File: src/rtl/foo_loader_pkg.sv
// -----------------------------------------------------------------------------
// foo_loader_pkg
// Shared types and constants for the foo port-bundle serial loader.
//   state_t    : loader FSM states (IDLE, SHIFT, PARITY, HOLD)
//   *_W        : widths of the fixed bundle fields y, x, abcconst, noconnect
//   frame_len  : number of data bits in one frame for a given def width
//   cnt_width  : width of the bit counter, $clog2(frame_len + 1)
// Optional feature macro used by the loader: FOO_LOADER_PARITY_EN.
// -----------------------------------------------------------------------------
package foo_loader_pkg;

   typedef enum logic [1:0] {
      ST_IDLE   = 2'd0,
      ST_SHIFT  = 2'd1,
      ST_PARITY = 2'd2,
      ST_HOLD   = 2'd3
   } state_t;

   localparam int Y_W   = 1;
   localparam int X_W   = 1;
   localparam int ABC_W = 3;
   localparam int NC_W  = 4;
   localparam int HDR_W = Y_W + X_W + ABC_W + NC_W;

   function automatic int frame_len(input int def_w);
      return HDR_W + def_w;
   endfunction

   function automatic int cnt_width(input int def_w);
      return $clog2(frame_len(def_w) + 1);
   endfunction

endpackage

File: src/rtl/foo_loader_shreg.sv
// -----------------------------------------------------------------------------
// foo_loader_shreg
// LEN-bit left-shifting register (new bit enters at bit 0, so the first bit
// received ends up in the MSB) plus a running XOR of every bit shifted in.
//   clk, rst_n : clock, asynchronous active-low reset
//   clr        : clear data and parity (frame start); wins over shift_en
//   shift_en   : shift sdi in this cycle
//   sdi        : serial data bit
//   data       : shift register contents
//   parity     : XOR of all bits shifted in since the last clear
// -----------------------------------------------------------------------------
module foo_loader_shreg #(
   parameter int LEN = 41
) (
   input  logic           clk,
   input  logic           rst_n,
   input  logic           clr,
   input  logic           shift_en,
   input  logic           sdi,
   output logic [LEN-1:0] data,
   output logic           parity
);

   always_ff @(posedge clk or negedge rst_n) begin
      if (!rst_n) begin
         data   <= '0;
         parity <= 1'b0;
      end else if (clr) begin
         data   <= '0;
         parity <= 1'b0;
      end else if (shift_en) begin
         data   <= {data[LEN-2:0], sdi};
         parity <= parity ^ sdi;
      end
   end

endmodule

File: src/rtl/foo_port_loader.sv
// -----------------------------------------------------------------------------
// foo_port_loader
// Serial-to-parallel writer for the foo input port bundle. Bits arrive one per
// sdi_valid cycle in field order y, x, abcconst, noconnect, def (each MSB
// first); the bundle outputs change only when a complete frame commits.
//
// Build option: define FOO_LOADER_PARITY_EN to add a trailing even-parity bit
// (PARITY state, live par_err). Without it the frame commits on the last data
// bit and par_err is constant 0.
//
// Ports:
//   clk, rst_n            : clock, asynchronous active-low reset
//   load_start            : pulse that opens (or restarts) a frame
//   sdi, sdi_valid        : serial data bit and its qualifier
//   y, x, abcconst,
//   noconnect, def        : committed bundle (noconnect is signed at consumer)
//   bundle_valid          : bundle holds a complete, unconsumed frame
//   bundle_ack            : consumer has taken the bundle
//   busy                  : frame in progress (SHIFT or PARITY)
//   overrun               : pulse, load_start refused while holding a bundle
//   par_err               : pulse, parity mismatch, frame discarded
//   state_dbg             : current FSM state
//
// Handshake: bundle_valid rises on the edge that commits a frame and stays high
// until an edge samples bundle_ack=1; the bundle is stable for that whole time.
// bundle_ack is only meaningful while bundle_valid=1. A load_start sampled
// together with bundle_ack in HOLD starts the next frame immediately.
// All outputs come straight from flops.
// -----------------------------------------------------------------------------
module foo_port_loader
   import foo_loader_pkg::*;
#(
   parameter int DEF_W = 32
) (
   input  logic             clk,
   input  logic             rst_n,
   input  logic             load_start,
   input  logic             sdi,
   input  logic             sdi_valid,
   output logic             y,
   output logic             x,
   output logic [ABC_W-1:0] abcconst,
   output logic [NC_W-1:0]  noconnect,
   output logic [DEF_W-1:0] def,
   output logic             bundle_valid,
   input  logic             bundle_ack,
   output logic             busy,
   output logic             overrun,
   output logic             par_err,
   output state_t           state_dbg
);

   localparam int FRAME_LEN = frame_len(DEF_W);
   localparam int CNT_W     = cnt_width(DEF_W);

   state_t               state;
   logic [CNT_W-1:0]     bit_cnt;
   logic [FRAME_LEN-1:0] sr_data;
   logic [FRAME_LEN-1:0] commit_frame;
   logic                 sr_parity;
   logic                 shift_en;
   logic                 last_bit;

   // A load_start cycle never carries data: the first bit follows it.
   assign shift_en  = (state == ST_SHIFT) && sdi_valid && !load_start;
   assign last_bit  = (bit_cnt == CNT_W'(FRAME_LEN - 1));
   assign state_dbg = state;

`ifdef FOO_LOADER_PARITY_EN
   // Data is complete in the register by the time the parity bit arrives.
   assign commit_frame = sr_data;
`else
   // Commit on the last data bit itself, so splice that bit in directly.
   assign commit_frame = {sr_data[FRAME_LEN-2:0], sdi};
   logic unused_sr;
   assign unused_sr = ^{sr_data[FRAME_LEN-1], sr_parity};
`endif

   foo_loader_shreg #(
      .LEN (FRAME_LEN)
   ) u_shreg (
      .clk      (clk),
      .rst_n    (rst_n),
      .clr      (load_start),
      .shift_en (shift_en),
      .sdi      (sdi),
      .data     (sr_data),
      .parity   (sr_parity)
   );

   always_ff @(posedge clk or negedge rst_n) begin
      if (!rst_n) begin
         state        <= ST_IDLE;
         bit_cnt      <= '0;
         y            <= 1'b0;
         x            <= 1'b0;
         abcconst     <= '0;
         noconnect    <= '0;
         def          <= '0;
         bundle_valid <= 1'b0;
         busy         <= 1'b0;
         overrun      <= 1'b0;
         par_err      <= 1'b0;
      end else begin
         overrun <= 1'b0;
         par_err <= 1'b0;
         case (state)
            ST_IDLE: begin
               if (load_start) begin
                  state   <= ST_SHIFT;
                  bit_cnt <= '0;
                  busy    <= 1'b1;
               end
            end
            ST_SHIFT: begin
               if (load_start) begin
                  bit_cnt <= '0;
               end else if (sdi_valid) begin
                  if (last_bit) begin
`ifdef FOO_LOADER_PARITY_EN
                     state <= ST_PARITY;
`else
                     state        <= ST_HOLD;
                     busy         <= 1'b0;
                     bundle_valid <= 1'b1;
                     {y, x, abcconst, noconnect, def} <= commit_frame;
`endif
                  end else begin
                     bit_cnt <= bit_cnt + CNT_W'(1);
                  end
               end
            end
`ifdef FOO_LOADER_PARITY_EN
            ST_PARITY: begin
               if (load_start) begin
                  state   <= ST_SHIFT;
                  bit_cnt <= '0;
               end else if (sdi_valid) begin
                  busy <= 1'b0;
                  // Even parity: data XOR parity bit must be zero.
                  if (sr_parity ^ sdi) begin
                     par_err <= 1'b1;
                     state   <= ST_IDLE;
                  end else begin
                     state        <= ST_HOLD;
                     bundle_valid <= 1'b1;
                     {y, x, abcconst, noconnect, def} <= commit_frame;
                  end
               end
            end
`endif
            ST_HOLD: begin
               if (bundle_ack) begin
                  bundle_valid <= 1'b0;
                  if (load_start) begin
                     state   <= ST_SHIFT;
                     bit_cnt <= '0;
                     busy    <= 1'b1;
                  end else begin
                     state <= ST_IDLE;
                  end
               end else if (load_start) begin
                  overrun <= 1'b1;
               end
            end
            default: begin
               state <= ST_IDLE;
               busy  <= 1'b0;
            end
         endcase
      end
   end

endmodule

File: config.mk
export PLATFORM = ihp-sg13g2
export DESIGN_NAME = foo_port_loader
export DESIGN_NICKNAME = d
export VERILOG_FILES = /design/src/rtl/foo_loader_pkg.sv /design/src/rtl/foo_loader_shreg.sv /design/src/rtl/foo_port_loader.sv
export SDC_FILE = /design/constraint.sdc
export NUM_CORES = 1
export LEC_CHECK = 0
export ABC_AREA = 1
export BUFFER_PORTS_ARGS = -buffer_cell sg13g2_buf_2
export CORE_ASPECT_RATIO = 0.6
export CORE_MARGIN = 20
export CORE_UTILIZATION = 40
export DETAILED_ROUTE_END_ITERATION = 10
export GPL_TIMING_DRIVEN = 0
export PLACE_DENSITY = 0.64
export SLEW_MARGIN = 20
export SYNTH_ARGS = -nofsm -noshare
export SYNTH_HDL_FRONTEND = slang
export SYNTH_SLANG_ARGS = --single-unit
File: constraint.sdc
create_clock -name clk -period 1.5 [get_ports clk]
set_input_delay 0.15 -clock clk [delete_from_list [all_inputs] [get_ports clk]]
set_output_delay 0.15 -clock clk [all_outputs]
set_load 0.005 [all_outputs]
# Yosys cells after proc, flatten, opt, wreduce, memory -nomap -nowiden
# Index checks and enable logic that the tools add are counted.
[op_classes] n_bitwise=1 addsub=1 n_reduce_logical=12 n_mux=29 n_eq_ne=10
[ops] operator="$mux W40" count=2
[ops] operator="$mux W6" count=5
[ops] operator="$pmux W6 S3" count=1
[ops] operator="$mux W1" count=13
[ops] operator="$reduce_and A4 Y1" count=3
[ops] operator="$mux W2" count=5
[ops] operator="$ne A2 B2 Y1 const B" count=5
[ops] operator="$reduce_and A5 Y1" count=2
[ops] operator="$add A6 B1 Y6 const B" count=1
[ops] operator="$eq A6 B6 Y1 const B" count=1
[ops] operator="$ne A3 B3 Y1 const B" count=2
[ops] operator="$pmux W2 S3" count=1
[ops] operator="$reduce_bool A2 Y1" count=2
[ops] operator="$pmux W1 S3" count=1
[ops] operator="$reduce_bool A3 Y1" count=1
[ops] operator="$eq A2 B1 Y1 const B" count=1
[ops] operator="$eq A2 B2 Y1 const B" count=1
[ops] operator="$logic_and A1 B1 Y1" count=2
[ops] operator="$logic_not A2 Y1" count=1
[ops] operator="$pmux W1 S2" count=1
[ops] operator="$logic_not A1 Y1" count=1
[ops] operator="$not A1 Y1" count=1
[totals] elab_cells=64 output_inout_bits=47 inputBits=6 ff_bits=92

# Logic depth before layout (Yosys ltp)
# Gate-level depths: netlist of the first run.
[depth] depth_word=5 depth_mapped=9

# Cells and area by module
# From an unflattened synthesis of the first run, not the netlist that was laid out.
[unflattened] cells_unflattened=362 hier_area_um2=7379.2
[modules_own_cells] module="foo_port_loader" cells_per_inst=176 seq_area_each_um2=2547.4 n_inst=1 area_each_um2=4002.6
[modules_own_cells] module="foo_loader_shreg" cells_per_inst=186 seq_area_each_um2=2057.5 n_inst=1 area_each_um2=3376.6

# Worst setup path after synthesis of the first run
# No wires, ideal clock.
[synth_path] path_type="reg-to-reg" start="reg state[0] (netlist: state_dbg[0])" end="reg abcconst[0]" path_buffers=2 arrival_ns=0.835 path_stages_with_launch=9 setup_time_ns=0.128 setup_slack_ns=0.538 required_time_ns=1.372 cell_sequence="dfrbpq_1 > inv_1 > nor2_2 > inv_1 > nor2_2 > nand2b_1 > buf_4 > buf_2 > o21ai_1"
[synth_via] elab_chain_len=2
[synth_lines] element="start: declaration" line_no="foo_port_loader.sv:56" rtl="state_t state;"
[synth_lines] element="start signal: assignment" line_no="foo_port_loader.sv:93" rtl="state <= ST_IDLE;"
[synth_lines] element="start signal: assignment" line_no="foo_port_loader.sv:110" rtl="state <= ST_SHIFT;"
[synth_lines] element="start signal: assignment" line_no="foo_port_loader.sv:123" rtl="state <= ST_HOLD;"
[synth_lines] element="$eq A2 B1 Y1" line_no="foo_port_loader.sv:107" rtl="case (state)"
[synth_lines] element="$reduce_and A4 Y1 (no source line)"
[synth_lines] element="end signal: assignment" line_no="foo_port_loader.sv:126" rtl="{y, x, abcconst, noconnect, def} <= commit_frame;"
[synth_lines] element="end: declaration" line_no="foo_port_loader.sv:42" rtl="output logic [ABC_W-1:0] abcconst,"
# No other way between the ends.
# A chain may end at the register's enable or synchronous reset.

# Worst setup path after layout of the first run
[layout_path] start="reg state[0] (netlist: state_dbg[0])" end="reg def[30]"
[layout_via] elab_chain_len=2
[layout_lines] element="$eq A2 B1 Y1" line_no="foo_port_loader.sv:107"
[layout_lines] element="$reduce_and A4 Y1 (no source line)"
[layout_lines] element="end signal: assignment" line_no="foo_port_loader.sv:126"
[layout_lines] element="end: declaration" line_no="foo_port_loader.sv:44" rtl="output logic [DEF_W-1:0] def,"
# No other way between the ends.

==> summary.md, run 1 <==
| Metric | Value |
|---|---|
| RR Endpoint | def[30] |
| Path depth of the worst reg2reg path | 11 |
| GR Util All Layers | 0.05943 |
| Layout Nets | 498 |
| WP data required | 1670 ps |
| Crit-path slowest cell | dfrbpq_2 |
| Final Hold Fails | 0 |
| WP data arrival | 1500 ps |
| Clock Power Share | 0.390 |
| CP startpoint | state_dbg[0] |
| Post-synthesis sequential area ratio | 0.6622 |
| Kind of critical path | register to register |
| Crit path max-delay family | buffers and inverters |
| Tightest Hold Check Type | input port to register |
| Yosys reg bits | 92 |
| Io pins | 53 |
| Clk slew on worst S/H paths | 30 ps |
| Root Driver | buf_8 |
| Worst-skew pair later-pin latency | 300 ps |
| Clock period minus final worst setup slack | 1335 ps |
| RSZ-0062 raised after global routing | false |
| TritonCTS buffer count | 17 |
| Yosys warns | 1 |
| Worst slew pin tran | 236.8 ps |
| Core area | 0.01651 mm² |
| Die footprint | 0.02939 mm² |
| Share of layout cells above drive strength 1 | 0.1781 |
| Worst-path cell chain | inv_1, nor2_2, inv_1, nor2_2, nand2b_1, buf_4, buf_2, buf_2, buf_1, nand2_1, o21ai_1 |
| H-tree Lvls | 4 |
| Initial antenna violation count | 0 |
| ANT nets after route | 0 |
| Max VDD drop | 0.007809 V |
| Static leakage | 559.4 nW |
| IO buf count | 51 |
| FP Rows | 26 |
| Sw Ratio | 0.1487 |
| CTS Hold Buffers Added | 0 |
| Status | finished with violations |
| Seq pwr share | 0.575 |
| DR pass1 iterations | 4 |
| Net switching power | 0.0008919 W |
| FF-to-FF setup slack | 160 ps |
| Crit path depth | 11 |
| Final HPWL DP | 9440 µm |
| Max-fanout violation count | 1 |
| Max incr delay on CP | 220 ps |
| Count of different cell masters after synthesis | 19 |
| Remaining Overflow, GRT | 0 |
| 1st-iter DRT viols | 109 |
| Combinational power share | 0.035 |
| Placed inst area | 0.007515 mm² |
| Failing checks | fanout limit |
| Total power | 0.005998 W |
| Critical Path Sink | def[30] |
| Max_cap viols | 0 |
| Bufs and invs on worst path | 6 |
| Overall die width | 208.4 µm |
| Ant. Diodes | 0 |
| Final period util | 0.8900 |
| Clock Sinks | 92 |
| CTS tree | built |
| Initial core utilization | 0.4122 |
| Synthesized cell area | 0.006806 mm² |
| Max Transition Viols Final | 0 |
| CTS max path bufs | 2 |
| Internal power | 0.005106 W |
| Critical R2R Launch | state_dbg[0] |
| CP max FO | 8 |
| Via count | 2,752 |
| Slew HR | 0.9056 |
| Largest net degree at the start of global routing | 17 |
| Drt total wl | 12,220 µm |
| First-pass GRT wire length | 19,270 µm |
| Pwr per Cell Area | 721.9 mW/mm² |
| DR WL/cell | 24.74 µm |
| P&R area growth vs syn | 22.07% |
| Post-synth net total | 393 |
| Gp weighted congestion | 0.4972 |
| Setup TNS | 0 ps |
| Final setup fails | 0 |
| Vias in the first global route | 3,124 |
| Die Y | 141.0 µm |
| Post-Route Utilization | 0.5032 |
| Drt drc | 0 |
| Setup Skew | 4.399 ps |
| CP endpoint kind | register |
| Mapped Avg Cell Area | 17.59 µm² |
| Vias per inst | 5.571 |
| Origin of the worst min-delay path | sdi |
| Tapcells | 0 |
| Finished Cell Area | 0.008308 mm² |
| Max Clk Rate | 0.7491 GHz |
| Post-synthesis cell count | 387 |
| Critical path startpoint category | register |
[cells in the final DEF (no fill, tap or decap)]
master and instances:
nand2_1 105, nor3_1 3, o21ai_1 88, inv_1 57, nand3b_1 1, buf_4 1, nand2b_1 4, nor2_1 3
and2_1 1, tielo 1, buf_2 67, dfrbpq_1 91, nand3_1 6, nor2_2 2, a21o_1 1, buf_1 38
a21oi_1 5, mux2_1 1, dfrbpq_2 1, buf_8 1, buf_16 16, xor2_1 1
[cell usage after synthesis, drive strengths merged]
master	count	area (µm²)
buf	20	168.7
mux2	1	18.14
nand2	105	762.0
nand3b	1	12.70
o21ai	88	798.3
dfrbpq	92	4507
tielo	1	7.258
a21oi	5	45.36
nor3	3	27.22
nor2	5	43.55
nand3	6	54.43
inv	53	288.5
nand2b	4	36.29
xor2	1	14.52
and2	1	9.072
a21o	1	12.70
[state kept, by name (all words and copies together) (netlist names)]
| name | count |
|---|---|
| abcconst | 3 |
| def | 32 |
| y | 1 |
| noconnect | 4 |
| bundle_valid | 1 |
| busy | 1 |
| bit_cnt | 6 |
| u_shreg.data | 40 |
| overrun | 1 |
| state_dbg | 2 |
| x | 1 |
[repair_timing]
action	in CTS	in global routing
endpoints found under the setup margin	27	32
resized for setup	2	6
pin swaps	0	2
setup buffers	0	1
[per-layer routing]
layer / GRT usage / routed length [µm] / vias to the layer above
Metal1: - / - / 1503
Metal5: 0 / 0 / -
Metal3: 0.1092 / 6278 / 11
Metal2: 0.1303 / 5904 / 1238
Metal4: 0 / 37 / 0
[per-stage QoR]
stage	setup slack (ps)	std cells	hold slack, ps
final	165.0	494	45.99
after global routing	37.43	494	33.63
after CTS	2.445	493	31.99
after detailed placement	-51.58	472	279.3
after global placement	-50.33	438	273.9
after floorplan	537.6	387	247.0
[power groups by stage]
| stage | registers (W) | clock network, W | logic (W) |
|---|---|---|---|
| CTS | 0.00345 | 0.00238 | 0.000217 |
| global placement | 0.00348 | 0 | 0.000198 |
| global route | 0.00345 | 0.00246 | 0.000241 |
| floorplan | 0.00347 | 0 | 0.0000762 |
| finish | 0.00345 | 0.00234 | 0.000211 |
| detailed placement | 0.00347 | 0 | 0.000216 |
[cell families after synthesis]
kind of cell           share of synthesized area
AO/OA/AOI/OAI                             0.1258
XOR/XNOR                                0.002133
buffers and inverters                    0.06718
flip-flops                                0.6622
multiplexers                            0.002666
other                                   0.001066
AND/OR/NAND/NOR                           0.1389
[worst min path at each step]
stage	slack (ps)	cells past startpoint	endpoint
finish	50	3	u_shreg.data[0]
global route	30	3	u_shreg.data[0]
CTS	30	3	u_shreg.data[0]
detailed placement	280	2	u_shreg.data[4]
global placement	270	2	u_shreg.data[12]
floorplan	250	0	abcconst[0]
[layout make-up]
| class | instances | area, µm² |
|---|---|---|
| Sequential cell | 92 | 4509 |
| Tie cell | 1 | 7.258 |
| Clock buffer | 17 | 749.3 |
| Fill cell | 951 | 8203 |
| Multi-Input combinational cell | 221 | 1834 |
| Inverter | 53 | 288.5 |
| Clock inverter | 4 | 21.77 |
| Timing Repair Buffer | 86 | 729.4 |
| Buffer | 20 | 168.7 |
[tightest hold or removal path: stages]
cell,delay [ps]
buf_2,60
nand2_1,50
o21ai_1,50
Power figures use the tool's default switching activity.
==> inputs of run 2 (changes only) <==
--- a/config.mk
+++ b/config.mk
@@ -5,14 +5,13 @@
 export SDC_FILE = /design/constraint.sdc
 export NUM_CORES = 1
 export LEC_CHECK = 0
-export ABC_AREA = 1
 export BUFFER_PORTS_ARGS = -buffer_cell sg13g2_buf_2
 export CORE_ASPECT_RATIO = 0.6
 export CORE_MARGIN = 20
 export CORE_UTILIZATION = 40
 export DETAILED_ROUTE_END_ITERATION = 10
 export GPL_TIMING_DRIVEN = 0
-export PLACE_DENSITY = 0.64
+export PLACE_DENSITY = 0.63
 export SLEW_MARGIN = 20
 export SYNTH_ARGS = -nofsm -noshare
 export SYNTH_HDL_FRONTEND = slang
==> summary.md, run 2 <==
| Metric | Value |
|---|---|
| TritonCTS buffer count | 17 |
| Share of layout cells above drive strength 1 | 0.2112 |
| Metal3 WL | 5824 µm |
| CP max FO | 8 |
| Mapped Avg Cell Area | 24.13 µm² |
| First-pass GRT wire length | 17,710 µm |
| WP data arrival | 1600 ps |
| Most numerous cell in the Yosys netlist | dfrbpq_1 |
| Max_cap viols | 0 |
| Setup TNS | 0 ps |
| Post-synth top cells | 92 x dfrbpq_1, 43 x and2_1, 43 x mux2_1 |
| CTS max path bufs | 2 |
| CP endpoint kind | register |
| Clk slew on worst S/H paths | 30 ps |
| Yosys reg bits | 92 |
| Synthesized cell area | 0.006975 mm² |
| Tapcells | 0 |
| Max reg flops | 40 |
| Vias per inst | 6.079 |
| Status | finished with violations |
| Failing checks | fanout limit |
| Top_reg_cell synth | dfrbpq_1 |
| Largest net degree at the start of global routing | 17 |
| Initial core utilization | 0.4176 |
| Clock period minus final worst setup slack | 1424 ps |
| Post-synthesis sequential area ratio | 0.6462 |
| Vias in the first global route | 2,701 |
| Largest Register | u_shreg.data |
| Tightest Hold Check Type | input port to register |
| GR Util All Layers | 0.05370 |
| Overall die width | 210.5 µm |
| ANT nets after route | 0 |
| Yosys warns | 1 |
| Die footprint | 0.02995 mm² |
| Post-synthesis cell count | 289 |
| H-tree Lvls | 4 |
| Max-fanout violation count | 1 |
| Remaining Overflow, GRT | 0 |
| Post-synth net total | 295 |
| Final HPWL DP | 8499 µm |
| Worst slew pin tran | 255.4 ps |
| Most common cell after layout, fill and taps aside | dfrbpq_1 |
| WL Metal4 | 27 µm |
| Commonest non-fill, non-tap cells in the layout | 91 x dfrbpq_1, 53 x buf_2, 43 x mux2_1, 43 x and2_1, 42 x a21o_1 |
| Crit-path slowest cell | dfrbpq_2 |
| Ant. Diodes | 0 |
| Metal2 Usage GRT | 0.1190 |
| Area contributors post-synth | dfrbpq_1 65%, mux2_1 11%, a21o_1 7.6%, and2_1 5.6%, buf_16 2.6% |
| Initial antenna violation count | 0 |
| Max VDD drop | 0.004900 V |
| Via count | 2,389 |
| Drt drc | 0 |
| Pwr per Cell Area | 685.3 mW/mm² |
| Gp weighted congestion | 0.4936 |
| Setup Skew | 4.774 ps |
| Fin cells | 393 |
| Slew HR | 0.8981 |
| Total power | 0.005813 W |
| Core area | 0.01670 mm² |
| P&R area growth vs syn | 21.62% |
| Final Hold Fails | 0 |
| Max Clk Rate | 0.7024 GHz |
| Critical path startpoint category | register |
| Post-Place Worst Slack | -277.7 ps |
| Top cell type by total area after synthesis | dfrbpq_1 |
| Worst-path cell chain | nor2b_2, and3_1, buf_8, buf_4, nor2b_2, buf_8, buf_16, buf_2, mux2_1 |
| Drt total wl | 11,260 µm |
| Largest registers | u_shreg.data: 40 flops, def: 32 flops, bit_cnt: 6 flops |
| DR pass1 iterations | 4 |
| Final period util | 0.9491 |
| IO buf count | 51 |
| Die Y | 142.3 µm |
| Worst-skew pair later-pin latency | 300 ps |
| Static leakage | 575.4 nW |
| Kind of critical path | register to register |
| Hold Slack | 52.27 ps |
| FF-to-FF setup slack | 80 ps |
| FP Rows | 26 |
| Area share of the largest cell type after synthesis | 0.6462 |
| Root Driver | buf_8 |
| 1st-iter DRT viols | 65 |
| Layout Nets | 397 |
| Count of different cell masters after synthesis | 23 |
| RSZ-0062 raised after global routing | false |
| GR Util Metal3 | 0.09812 |
| Io pins | 53 |
| Max incr delay on CP | 210 ps |
| Metal2 WL | 5404 µm |
| WP data required | 1680 ps |
| Final setup fails | 0 |
| Placed Cells | 370 |
| GR peak layer | Metal2 |
| Clock Sinks | 92 |
| Max Transition Viols Final | 0 |
| Metal4 GRT Util | 0 |
| Final worst slack | 76.33 ps |
| DR WL/cell | 28.64 µm |
| CTS tree | built |
## run 2: routing by layer
layer,vias up,part of all wire
Metal5,-,0
Metal4,0,0.0024
Metal1,1280,-
Metal3,8,0.52
Metal2,1101,0.48
## run 2: final timing paths
kind / start / to / cells after the start
worst max-delay path: state_dbg[0] / def[1] / 9
worst max register to register: state_dbg[0] / def[1] / 9
min in group asynchronous: rst_n / u_shreg.data[33] / 3
worst min register to register: bundle_valid / bundle_valid / 2
max in group asynchronous: rst_n / def[17] / 5
worst min-delay path: sdi / def[0] / 2
## run 2: cells by family (layout without fill, tap and decap cells)
family                 after synthesis  after routing  share of synthesized area
other                                1              1                   0.001041
buffers and inverters               25            129                    0.05021
DFF                                 92             92                     0.6462
AOI/OAI and AO/OA                   59             59                     0.1007
and+or+nand+nor                     69             69                    0.09001
muxes                               43             43                     0.1119
## run 2: power by group
part | internal, W | switching, W
Sequential | 0.00334 | 0.0000119
Clock | 0.00160 | 0.000731
Combinational | 0.0000396 | 0.0000843
Total | 0.00499 | 0.000827
## run 2: what timing repair did
item / in CTS / in global routing
gates resized for setup: 9 / 1
hold buffers: 1 / 0
endpoints found under the setup margin: 33 / 18
hold endpoints to repair: 1 / 0
pin swaps: 0 / 0
setup buffers: 1 / 0
## run 2: final cells by class
class                           instances  area, µm²
Clock inverter                          4      21.77
Sequential cell                        92       4509
Multi-Input combinational cell        171       2110
Timing Repair Buffer                   83      734.8
Fill cell                             914       8217
Buffer                                 15      295.7
Inverter                               10      54.43
Tie cell                                1      7.258
Clock buffer                           17      749.3
## run 2: critical path, delay by kind of cell (launching register included)
kind	cells	cell delay, ps
buffers and inverters	5	520
DFF	1	210
muxes	1	180
and+or+nand+nor	3	400
## run 2: metrics by stage
| step | util | instance area, µm² |
|---|---|---|
| 2_1_floorplan | - | 6975 |
| 3_3_place_gp | 0.4454 | 7437 |
| 3_5_place_dp | 0.4584 | 7655 |
| 4_1_cts | 0.5076 | 8477 |
| 5_1_grt | 0.5079 | 8482 |
| 6_report | 0.5079 | 8482 |
